**src/rtl/hazard_sequencer_if.sv**
```systemverilog
// Hazard sequencer bus.
// Groups the pipeline status the sequencer observes with the pipeline-register
// controls it drives. The pipeline (or a testbench) uses the master modport and
// drives the status side. The sequencer uses the slave modport.
//   Status (master -> slave):
//     ex_memread, ex_rt, id_rs, id_rt, id_op, ex_branch_taken, ex_mdu_start,
//     mem_access, mem_ready
//   Control (slave -> master):
//     pc_we, ifid_we, ifid_flush, idex_we, idex_flush, exmem_flush,
//     pipe_freeze, mdu_done, state, stall_cycles
interface hazard_sequencer_if;
  logic        ex_memread;
  logic [4:0]  ex_rt;
  logic [4:0]  id_rs;
  logic [4:0]  id_rt;
  logic [5:0]  id_op;
  logic        ex_branch_taken;
  logic        ex_mdu_start;
  logic        mem_access;
  logic        mem_ready;

  logic        pc_we;
  logic        ifid_we;
  logic        ifid_flush;
  logic        idex_we;
  logic        idex_flush;
  logic        exmem_flush;
  logic        pipe_freeze;
  logic        mdu_done;
  logic [1:0]  state;
  logic [15:0] stall_cycles;

  modport master (
    output ex_memread, ex_rt, id_rs, id_rt, id_op, ex_branch_taken, ex_mdu_start,
           mem_access, mem_ready,
    input  pc_we, ifid_we, ifid_flush, idex_we, idex_flush, exmem_flush,
           pipe_freeze, mdu_done, state, stall_cycles
  );

  modport slave (
    input  ex_memread, ex_rt, id_rs, id_rt, id_op, ex_branch_taken, ex_mdu_start,
           mem_access, mem_ready,
    output pc_we, ifid_we, ifid_flush, idex_we, idex_flush, exmem_flush,
           pipe_freeze, mdu_done, state, stall_cycles
  );
endinterface

```
**src/rtl/hazard_sequencer.sv**
```systemverilog
// Pipeline hazard sequencer.
// It resolves the pipeline hazards in this order, highest first: memory freeze,
// taken branch, multiply/divide hold, and load-use stall. It drives the PC and
// pipeline-register enables and flushes, and it keeps a saturating count of the
// cycles in which the PC did not advance.
// Ports:
//   clk    - single clock; all state updates on its rising edge
//   reset  - synchronous, active-high reset
//   bus    - hazard_sequencer_if.slave (pipeline status in, controls out)
// Parameter:
//   MDU_LAT - total EX-hold cycles for a multiply/divide op (2..15)
module hazard_sequencer #(
  parameter int unsigned MDU_LAT = 8
) (
  input  logic             clk,
  input  logic             reset,
  hazard_sequencer_if.slave bus
);

  localparam logic [1:0] StRun       = 2'd0;
  localparam logic [1:0] StLoadStall = 2'd1;
  localparam logic [1:0] StMduBusy   = 2'd2;

  logic [1:0]  state_q, state_d;
  logic [3:0]  cnt_q, cnt_d;
  logic [15:0] stall_q, stall_d;

  logic pc_we, ifid_we, ifid_flush, idex_we, idex_flush, exmem_flush;
  logic pipe_freeze, mdu_done;
  logic freeze, load_use;

  assign freeze = bus.mem_access & ~bus.mem_ready;

  // The rt comparison does not apply to the two opcodes that write rt rather than read it.
  assign load_use = bus.ex_memread && (bus.ex_rt != 5'd0) &&
                    ((bus.ex_rt == bus.id_rs) ||
                     ((bus.ex_rt == bus.id_rt) &&
                      (bus.id_op != 6'b100011) && (bus.id_op != 6'b001110)));

  always_comb begin
    pc_we       = 1'b1;
    ifid_we     = 1'b1;
    idex_we     = 1'b1;
    ifid_flush  = 1'b0;
    idex_flush  = 1'b0;
    exmem_flush = 1'b0;
    pipe_freeze = 1'b0;
    mdu_done    = 1'b0;
    state_d     = state_q;
    cnt_d       = cnt_q;

    if (reset) begin
      pc_we   = 1'b0;
      ifid_we = 1'b0;
      idex_we = 1'b0;
      state_d = StRun;
      cnt_d   = '0;
    end else if (freeze) begin
      // State and counter hold, so an interrupted MDU op resumes where it stopped.
      pipe_freeze = 1'b1;
      pc_we       = 1'b0;
      ifid_we     = 1'b0;
      idex_we     = 1'b0;
    end else begin
      case (state_q)
        StRun: begin
          if (bus.ex_branch_taken) begin
            ifid_flush = 1'b1;
            idex_flush = 1'b1;
          end else if (bus.ex_mdu_start) begin
            pc_we       = 1'b0;
            ifid_we     = 1'b0;
            idex_we     = 1'b0;
            exmem_flush = 1'b1;
            // This cycle is the first hold cycle. MDU_BUSY covers the rest.
            cnt_d       = 4'(MDU_LAT - 2);
            state_d     = StMduBusy;
          end else if (load_use) begin
            pc_we      = 1'b0;
            ifid_we    = 1'b0;
            idex_flush = 1'b1;
            state_d    = StLoadStall;
          end
        end
        StLoadStall: begin
          if (bus.ex_branch_taken) begin
            ifid_flush = 1'b1;
            idex_flush = 1'b1;
          end
          state_d = StRun;
        end
        StMduBusy: begin
          pc_we       = 1'b0;
          ifid_we     = 1'b0;
          idex_we     = 1'b0;
          exmem_flush = 1'b1;
          if (cnt_q == 4'd0) begin
            mdu_done = 1'b1;
            state_d  = StRun;
          end else begin
            cnt_d = cnt_q - 4'd1;
          end
        end
        default: state_d = StRun;
      endcase
    end
  end

  always_comb begin
    stall_d = stall_q;
    if (!pc_we && (stall_q != 16'hFFFF)) stall_d = stall_q + 16'd1;
  end

  always_ff @(posedge clk) begin
    if (reset) begin
      state_q <= StRun;
      cnt_q   <= '0;
      stall_q <= '0;
    end else begin
      state_q <= state_d;
      cnt_q   <= cnt_d;
      stall_q <= stall_d;
    end
  end

  assign bus.pc_we        = pc_we;
  assign bus.ifid_we      = ifid_we;
  assign bus.ifid_flush   = ifid_flush;
  assign bus.idex_we      = idex_we;
  assign bus.idex_flush   = idex_flush;
  assign bus.exmem_flush  = exmem_flush;
  assign bus.pipe_freeze  = pipe_freeze;
  assign bus.mdu_done     = mdu_done;
  assign bus.state        = state_q;
  assign bus.stall_cycles = stall_q;

endmodule

```
**src/flat_wrapper.sv**
```systemverilog
// flat-port wrapper written by rule: the top's interface ports become plain ports
module hazard_sequencer_flat 
#(
  parameter int unsigned MDU_LAT = 8
)
  (clk, reset, bus_ex_memread, bus_ex_rt, bus_id_rs, bus_id_rt, bus_id_op, bus_ex_branch_taken, bus_ex_mdu_start, bus_mem_access, bus_mem_ready, bus_pc_we, bus_ifid_we, bus_ifid_flush, bus_idex_we, bus_idex_flush, bus_exmem_flush, bus_pipe_freeze, bus_mdu_done, bus_state, bus_stall_cycles);
  hazard_sequencer_if bus_i ();
  input  logic clk;
  input  logic reset;
  input wire logic [$bits(bus_i.ex_memread)-1:0] bus_ex_memread;
  input wire logic [$bits(bus_i.ex_rt)-1:0] bus_ex_rt;
  input wire logic [$bits(bus_i.id_rs)-1:0] bus_id_rs;
  input wire logic [$bits(bus_i.id_rt)-1:0] bus_id_rt;
  input wire logic [$bits(bus_i.id_op)-1:0] bus_id_op;
  input wire logic [$bits(bus_i.ex_branch_taken)-1:0] bus_ex_branch_taken;
  input wire logic [$bits(bus_i.ex_mdu_start)-1:0] bus_ex_mdu_start;
  input wire logic [$bits(bus_i.mem_access)-1:0] bus_mem_access;
  input wire logic [$bits(bus_i.mem_ready)-1:0] bus_mem_ready;
  output wire logic [$bits(bus_i.pc_we)-1:0] bus_pc_we;
  output wire logic [$bits(bus_i.ifid_we)-1:0] bus_ifid_we;
  output wire logic [$bits(bus_i.ifid_flush)-1:0] bus_ifid_flush;
  output wire logic [$bits(bus_i.idex_we)-1:0] bus_idex_we;
  output wire logic [$bits(bus_i.idex_flush)-1:0] bus_idex_flush;
  output wire logic [$bits(bus_i.exmem_flush)-1:0] bus_exmem_flush;
  output wire logic [$bits(bus_i.pipe_freeze)-1:0] bus_pipe_freeze;
  output wire logic [$bits(bus_i.mdu_done)-1:0] bus_mdu_done;
  output wire logic [$bits(bus_i.state)-1:0] bus_state;
  output wire logic [$bits(bus_i.stall_cycles)-1:0] bus_stall_cycles;
  assign bus_i.ex_memread = bus_ex_memread;
  assign bus_i.ex_rt = bus_ex_rt;
  assign bus_i.id_rs = bus_id_rs;
  assign bus_i.id_rt = bus_id_rt;
  assign bus_i.id_op = bus_id_op;
  assign bus_i.ex_branch_taken = bus_ex_branch_taken;
  assign bus_i.ex_mdu_start = bus_ex_mdu_start;
  assign bus_i.mem_access = bus_mem_access;
  assign bus_i.mem_ready = bus_mem_ready;
  assign bus_pc_we = bus_i.pc_we;
  assign bus_ifid_we = bus_i.ifid_we;
  assign bus_ifid_flush = bus_i.ifid_flush;
  assign bus_idex_we = bus_i.idex_we;
  assign bus_idex_flush = bus_i.idex_flush;
  assign bus_exmem_flush = bus_i.exmem_flush;
  assign bus_pipe_freeze = bus_i.pipe_freeze;
  assign bus_mdu_done = bus_i.mdu_done;
  assign bus_state = bus_i.state;
  assign bus_stall_cycles = bus_i.stall_cycles;
  hazard_sequencer #(.MDU_LAT(MDU_LAT)) u_core (.clk(clk), .reset(reset), .bus(bus_i));
endmodule
```
**config.mk**
```make
export PLATFORM = ihp-sg13g2
export DESIGN_NAME = hazard_sequencer_flat
export DESIGN_NICKNAME = d
export VERILOG_FILES = /design/src/rtl/hazard_sequencer_if.sv /design/src/rtl/hazard_sequencer.sv /design/src/flat_wrapper.sv
export SDC_FILE = /design/constraint.sdc
export NUM_CORES = 1
export LEC_CHECK = 0
export BUFFER_PORTS_ARGS = -buffer_cell sg13g2_buf_2
export CORE_ASPECT_RATIO = 1.25
export CORE_UTILIZATION = 47
export DETAILED_ROUTE_END_ITERATION = 10
export PLACE_DENSITY = 0.74
export SYNTH_ARGS = -nofsm -noshare
export SYNTH_HDL_FRONTEND = slang
export SYNTH_SLANG_ARGS = --single-unit
```
**constraint.sdc**
```tcl
create_clock -name clk -period 1.6 [get_ports clk]
set_clock_uncertainty 0.15 [all_clocks]
set_input_delay 0.16 -clock clk [delete_from_list [all_inputs] [get_ports clk]]
set_output_delay 0.16 -clock clk [all_outputs]
set_load 0.005 [all_outputs]
```
==> metrics.md, run 1 <==
| Metric | Value |
|---|---|
| Crit-path cells | inv_1, and3_1, a221oi_1, buf_2, buf_1, or2_2, buf_2 |
| CTS tree | done |
| Cells on worst reg2reg path | 8 |
| Data arrival, critical path | 1.20 ns |
| # Taps | 0 |
| Fmax | 0.6626 GHz |
| Post-DP HPWL | 4512 microns |
| Max-slew headroom | 91.01% |
| Kind of critical path | reg2out |
| Leak | 148.3 nW |
| Post-DR wirelength/cell | 19.62 microns |
| Post-Synthesis Cells | 190 |
| Starting Density | 49.62% |
| Design Area, Final | 3602 sq um |
| Synth warn | 1 |
| Top post-synthesis cells by area | dfrbpq_1 (38%), nor2_1 (5.1%), a21oi_1 (4.5%), mux2_1 (4.5%), o21ai_1 (4.1%) |
| Flops & latches, synth | 22 |
| # H-tree levels | 2 |
| Diodes inserted | 0 |
| Nets@finish | 306 |
| Post-synth top flop | dfrbpq_1 |
| Sum Neg Setup Slack | 0 ns |
| Area of the mapped netlist | 2852 sq um |
| Post_cts resized | 0 |
| Placed Area | 3485 sq um |
| Die Y | 122.1 microns |
| Crit-path max FO | 6 |
| Slowest CP cell | dfrbpq_1 |
| CTS max path bufs | 2 |
| CP most frequent cell | buf_2 |
| Critical Path Max Stage Delay | 0.24 ns |
| Max-fanout violation count | 0 |
| Clock buffer count from CTS | 5 |
| Reg-to-reg endpoint | u_core.bus.stall_cycles[7]$_SDFFE_PP0P_ |
| Fin crit share | 94.32% |
| Critical Path RT | 1.29 ns |
| Via density | 5.277 |
| Wirelength, routed | 5454 microns |
| Post-synth top area cell | dfrbpq_1 |
| Largest net degree at the start of global routing | 9 |
| Critical path depth in cells | 7 |
| IO Count | 54 |
| Fin. max-slew vios | 0 |
| FP Rows | 22 |
| Seq/Total Area, Yosys | 37.79% |
| # fillers | 326 |
| Initial drt markers | 71 |
| Clock insertion delay at the later pin of the skew report | 0.19 ns |
| Area of the die | 12,780 sq um |
| Critical Path End | bus_pc_we |
| Max cap viols | 0 |
| Top Family by Delay on Critical Path | buffers and inverters |
| Area delta synth->final | 26.27% |
| Post-synthesis cell type count | 36 |
| All-Layer GR Usage | 6.256% |
| Flop2flop setup slack | 0.16 ns |
| VDD IR max | 2323 uV |
| Vias in the first global route | 1,438 |
| Grt ovf | 0 |
| Share of cells above drive strength 1 | 28.06% |
| DR pass1 iterations | 4 |
| Worst min path class | in2reg |
| Clock transition at path regs | 0.04 ns |
| Status | complete, no violations |
| CTS sink count | 22 |
| Buf+Inv Stages, Crit Path | 4 |
| Fin crit period | 1.509 ns |
| Crit Reg-Reg Startpoint | u_core.bus.state[0]$_SDFFE_PP0P_ |
| Pwr/cell area | 330.8 nW/um^2 |
| GPL Wtd Cong | 0.5660 |
| Final core occ | 62.66% |
| Launch point of the worst path | u_core.bus.state[0]$_SDFFE_PP0P_ |
| Final count of hold timing violations | 0 |
| Avg Inst Size Synth | 15.01 sq um |
| Routed Antenna Nets | 0 |
| First-pass GRT wire length | 8697 microns |
| CP Launch Type | register |
| Routed vias | 1,467 |
| Clk root buf | buf_4 |
| Initial antenna violation count | 0 |
| Yosys top cell area share | 37.79% |
| Endpoint type of the worst setup path | output port |
| Die width | 104.7 microns |
| Number of setup violations in the final report | 0 |
| Total power | 1.191 mW |
| Detailed-route DRC error count | 0 |
| CORE AREA | 5748 sq um |
| Port Buffers | 53 |
| Slew @ Worst Pin | 0.2255 ns |
[area by class of cell]
cell class                      instances  area, sq um  area share (%)
Tie cell                               22        159.7           4.433
Clock buffer                            5        72.58           2.015
Timing Repair Buffer                   67        595.1           16.52
Clock inverter                          2        10.89          0.3023
Inverter                               12        65.32           1.814
Multi-Input combinational cell        148         1620           44.99
Sequential cell                        22         1078           29.92
[worst min-delay path: stages]
cell	delay (ns)
buf_2	0.06
nand4_1	0.06
o21ai_1	0.06
[timing repair]
item / 4_1_cts / 5_1_grt
pin swaps: 1 / 1
endpoints found under the setup margin: 2 / 2
hold buffers: 1 / 0
endpoints found under the hold margin: 1 / 0
setup buffers: 0 / 2
[where the power goes]
group,internal (mW),total [mW],switching (mW)
Combinational,0.0906,0.182,0.0910
Sequential,0.763,0.773,0.0100
Clock,0.119,0.237,0.118
Total,0.973,1.19,0.219
[per-stage QoR]
stage                     instances  setup WS (ns)  hold slack (ns)
final                           278        0.09082          0.03493
after floorplan                 211         0.3382           0.1299
after CTS                       276       0.007541          0.02836
after global routing            278       -0.01437          0.03084
after detailed placement        268         0.1236           0.1535
after global placement          268         0.1404           0.1506
[worst min path at each step]
stage	start	to	slack, ns	cells past startpoint
4_1_cts	bus_ex_memread	u_core.bus.state[0]$_SDFFE_PP0P_	0.03	3
2_1_floorplan	u_core.cnt_q[3]$_SDFFE_PP0P_	u_core.cnt_q[3]$_SDFFE_PP0P_	0.13	2
3_5_place_dp	u_core.cnt_q[3]$_SDFFE_PP0P_	u_core.cnt_q[3]$_SDFFE_PP0P_	0.15	2
6_report	bus_ex_memread	u_core.bus.state[0]$_SDFFE_PP0P_	0.03	3
5_1_grt	bus_ex_memread	u_core.bus.state[0]$_SDFFE_PP0P_	0.03	3
3_3_place_gp	u_core.cnt_q[2]$_SDFFE_PP0P_	u_core.cnt_q[2]$_SDFFE_PP0P_	0.15	2
[flip-flops by register name (all words and copies together) (netlist names)]
signal and count:
u_core.bus.stall_cycles 16, u_core.cnt_q 4, u_core.bus.state 2
[cell usage in the layout, fill, tap and decap left out, types with 2 or more instances in the layout]
cell	instances
nor2b_2	2
and2_1	4
and3_1	2
nand3_1	5
nand2b_2	4
xnor2_1	8
and4_1	3
buf_1	11
or4_1	2
a21o_1	2
or3_1	7
nor2_1	20
tiehi	22
nor2b_1	6
or2_1	4
nor4_2	4
dfrbpq_1	22
mux2_1	7
buf_4	5
inv_1	14
buf_2	55
o21ai_1	13
nand2_1	12
xor2_1	2
a21oi_1	14
nor3_2	4
nor3_1	9
nand4_1	2
nand3b_1	4
or2_2	2
[synth_stat cells (2+ instances only)]
cell,count
dfrbpq_1,22
nor2_1,20
a21oi_1,14
o21ai_1,13
inv_1,12
nand2_1,12
nor3_1,9
xnor2_1,8
mux2_1,7
or3_1,7
nor2b_1,6
nand3_1,5
and2_1,4
buf_4,4
nand2b_2,4
nand3b_1,4
nor3_2,4
nor4_2,4
or2_1,4
and4_1,3
a21o_1,2
and3_1,2
buf_1,2
nand4_1,2
nor2b_2,2
or2_2,2
or4_1,2
xor2_1,2
[layer usage]
layer | GRT usage [%] | vias to the layer above | wire length [microns]
Metal5 | 0 | - | 0
Metal4 | 0 | 0 | 61
Metal3 | 9.911 | 24 | 2384
Metal2 | 15.94 | 610 | 3007
Metal1 | - | 833 | -
[kinds of logic after synthesis]
logic type,share of synthesized area (%)
and+or+nand+nor,36.39
AOI/OAI and AO/OA,10.88
DFF,37.79
buffers and inverters,5.153
xor gates and xnor gates,5.089
muxes,4.453
other,0.2545
Power figures use the tool's default switching activity.
==> inputs of run 2 (changes only) <==
- clock period: 1.6 -> 1.4 ns (I/O delays scaled with it)
==> run 2 against run 1 <==
Sequential share of layout area decreased by 1.6 points; core utilization increased by 3.8 points; flip-flop and latch count unchanged; combinational power increased by 25%; hold slack about the same; die area unchanged; non-clock buffer count increased by 23; final cell count increased by 8.3%; total power increased by 16%; critical endpoint is now u_core.bus.stall_cycles[10]$_SDFFE_PP0P_; highest routed layer unchanged.
==> metrics.md, run 2 (synthesis gave the netlist of run 1 again) <==
| Metric | Value |
|---|---|
| Wirelength, routed | 5672 microns (+4.0%) |
| DR pass1 iterations | 4 (unchanged) |
| Register area | 1080 sq um (+0.17%) |
| Diodes inserted | 0 (unchanged) |
| Design Area, Final | 3818 sq um (+6.0%) |
| Unrepaired setup endpoints after global routing | true |
| CTS tree | done |
| Fin crit share | 95.08% |
| DP Cell Count | 284 (+6.0%) |
| Die Y | 122.1 microns (unchanged) |
| Endpoint type of the worst setup path | register |
| Area delta synth->final | 33.84% |
| VDD IR max | 2533 uV (+9.0%) |
| Crit-path cells | and4_1, nand3_1, nor2b_2, buf_1, nand3b_1, or3_1, a21oi_1 |
| Detailed-route DRC error count | 0 (unchanged) |
| Most common cell after layout, fill and taps aside | buf_2 |
| CTS max path bufs | 2 (unchanged) |
| CORE AREA | 5748 sq um (unchanged) |
| Share of cells above drive strength 1 | 29.24% (+1.2 points) |
| Area of the die | 12,780 sq um (unchanged) |
| CTS sink count | 22 (unchanged) |
| FP Rows | 22 (unchanged) |
| Most frequent cells in the layout | buf_2 (58), buf_1 (29), tiehi (22) |
| Clock transition at path regs | 0.05 ns (about the same) |
| Max cap viols | 0 (unchanged) |
| Fin crit period | 1.331 ns |
| Die width | 104.7 microns (unchanged) |
| Clock insertion delay at the later pin of the skew report | 0.19 ns (about the same) |
| Post-Place Worst Slack | -0.04884 ns (-0.1724 ns) |
| Fin. max-slew vios | 0 (unchanged) |
| Initial antenna violation count | 0 (unchanged) |
| Worst min path class | in2reg |
| Number of setup violations in the final report | 0 (unchanged) |
| Largest net degree at the start of global routing | 9 (unchanged) |
| Placed Area | 3616 sq um (+3.7%) |
| CP Launch Type | register |
| Routed Antenna Nets | 0 (unchanged) |
| Status | complete, no violations |
| Clock buffer count from CTS | 5 (unchanged) |
| Max-fanout violation count | 0 (unchanged) |
| Area of the multi-input gates | 1646 sq um (+1.6%) |
| Initial drt markers | 107 (+51%) |
| Critical Path RT | 1.32 ns (+0.03 ns) |
| Data arrival, critical path | 1.25 ns (+0.05 ns) |
| Routed vias | 1,565 (+6.7%) |
| Fmax | 0.7513 GHz |
| Crit-path max FO | 3 (-3) |
| Max-slew headroom | 92.52% (+1.5 points) |
| Post-DR wirelength/cell | 18.84 microns (-3.9%) |
| Post-DP HPWL | 4660 microns (+3.3%) |
| Clk root buf | buf_4 |
| # H-tree levels | 2 (unchanged) |
| GPL Wtd Cong | 0.5692 (+0.57%) |
| Vias in the first global route | 1,605 (+12%) |
| First-pass GRT wire length | 9244 microns (+6.3%) |
| All-Layer GR Usage | 6.614% (+0.36 points) |
| Critical Path Max Stage Delay | 0.18 ns (-0.06 ns) |
| # Taps | 0 (unchanged) |
| # fillers | 319 (-2.1%) |
| Grt ovf | 0 (unchanged) |
| Buf+Inv Stages, Crit Path | 1 (-3) |
| Via density | 5.199 (-1.5%) |
| Total power | 1.385 mW (+16%) |
| Final core occ | 66.41% (+3.8 points) |
| Leak | 135.9 nW (-8.4%) |
| Max FFs per register | 16 (unchanged) |
| Slowest CP cell | dfrbpq_1 |
| IO Count | 54 (unchanged) |
| Final count of hold timing violations | 0 (unchanged) |
| Top Family by Delay on Critical Path | simple AND/OR/NAND/NOR gates |
| Nets@finish | 329 (+7.5%) |
| Slew @ Worst Pin | 0.1875 ns (-0.03804 ns) |
| Kind of critical path | reg2reg |
| Pwr/cell area | 362.7 nW/um^2 (+9.6%) |
| Port Buffers | 53 (unchanged) |
| Layout Cells excl Fill | 301 (+8.3%) |
| Setup slack after layout | 0.06893 ns (-0.02188 ns) |
| Starting Density | 49.62% (unchanged) |
run 2: power breakdown:
part	switching [mW]	internal, mW	total (mW)
logic	0.113	0.115	0.228
clock network	0.140	0.136	0.276
registers	0.00831	0.873	0.881
run 2: stage by stage:
stage | setup TNS (ns) | hold slack, ns
global route | -0.07289 | 0.03349
detailed placement | -0.1244 | 0.1461
finish | 0 | 0.03518
global placement | 0 | 0.1449
CTS | 0 | 0.01979
floorplan | 0 | 0.1198
run 2: layer usage:
metal	share of wire [%]	wire length [microns]	track usage (%)	vias up
Metal5	0	0	0	-
Metal4	1.2	70	0	0
Metal3	45	2577	10.60	23
Metal2	53	3024	16.69	667
Metal1	-	-	-	875
run 2: final timing paths:
check                                        endpoint  depth (start not counted)                                    start  slack [ns]
max          u_core.bus.stall_cycles[10]$_SDFFE_PP0P_                          7  u_core.bus.stall_cycles[2]$_SDFFE_PP0P_        0.07
min                  u_core.bus.state[0]$_SDFFE_PP0P_                          3                      bus_ex_branch_taken        0.04
max reg2reg  u_core.bus.stall_cycles[10]$_SDFFE_PP0P_                          7  u_core.bus.stall_cycles[2]$_SDFFE_PP0P_        0.07
min reg2reg   u_core.bus.stall_cycles[8]$_SDFFE_PP0P_                          2  u_core.bus.stall_cycles[8]$_SDFFE_PP0P_        0.16
run 2: timing repair:
action / in CTS / in global routing
setup buffers: 2 / 7
setup endpoints to repair: 2 / 14
hold endpoints to repair: 1 / 0
hold buffers: 1 / 0
gates resized for setup: 1 / 7
pin swaps: 1 / 7
run 2: area by class of cell:
| class | count | area share, % |
|---|---|---|
| tie | 22 | 4.183 |
| inverter | 12 | 1.759 |
| timing repair buffer | 90 | 20.48 |
| clock buffer | 5 | 1.901 |
| multi-input combinational | 148 | 43.11 |
| sequential | 22 | 28.28 |
| clock inverter | 2 | 0.2852 |
run 2: worst register-to-register path: cells and delay by family, from the launching register on:
family	cells	stage delay (ns)
DFF	1	0.18
AOI/OAI and AO/OA	1	0.07
and+or+nand+nor	5	0.70
buffers and inverters	1	0.10
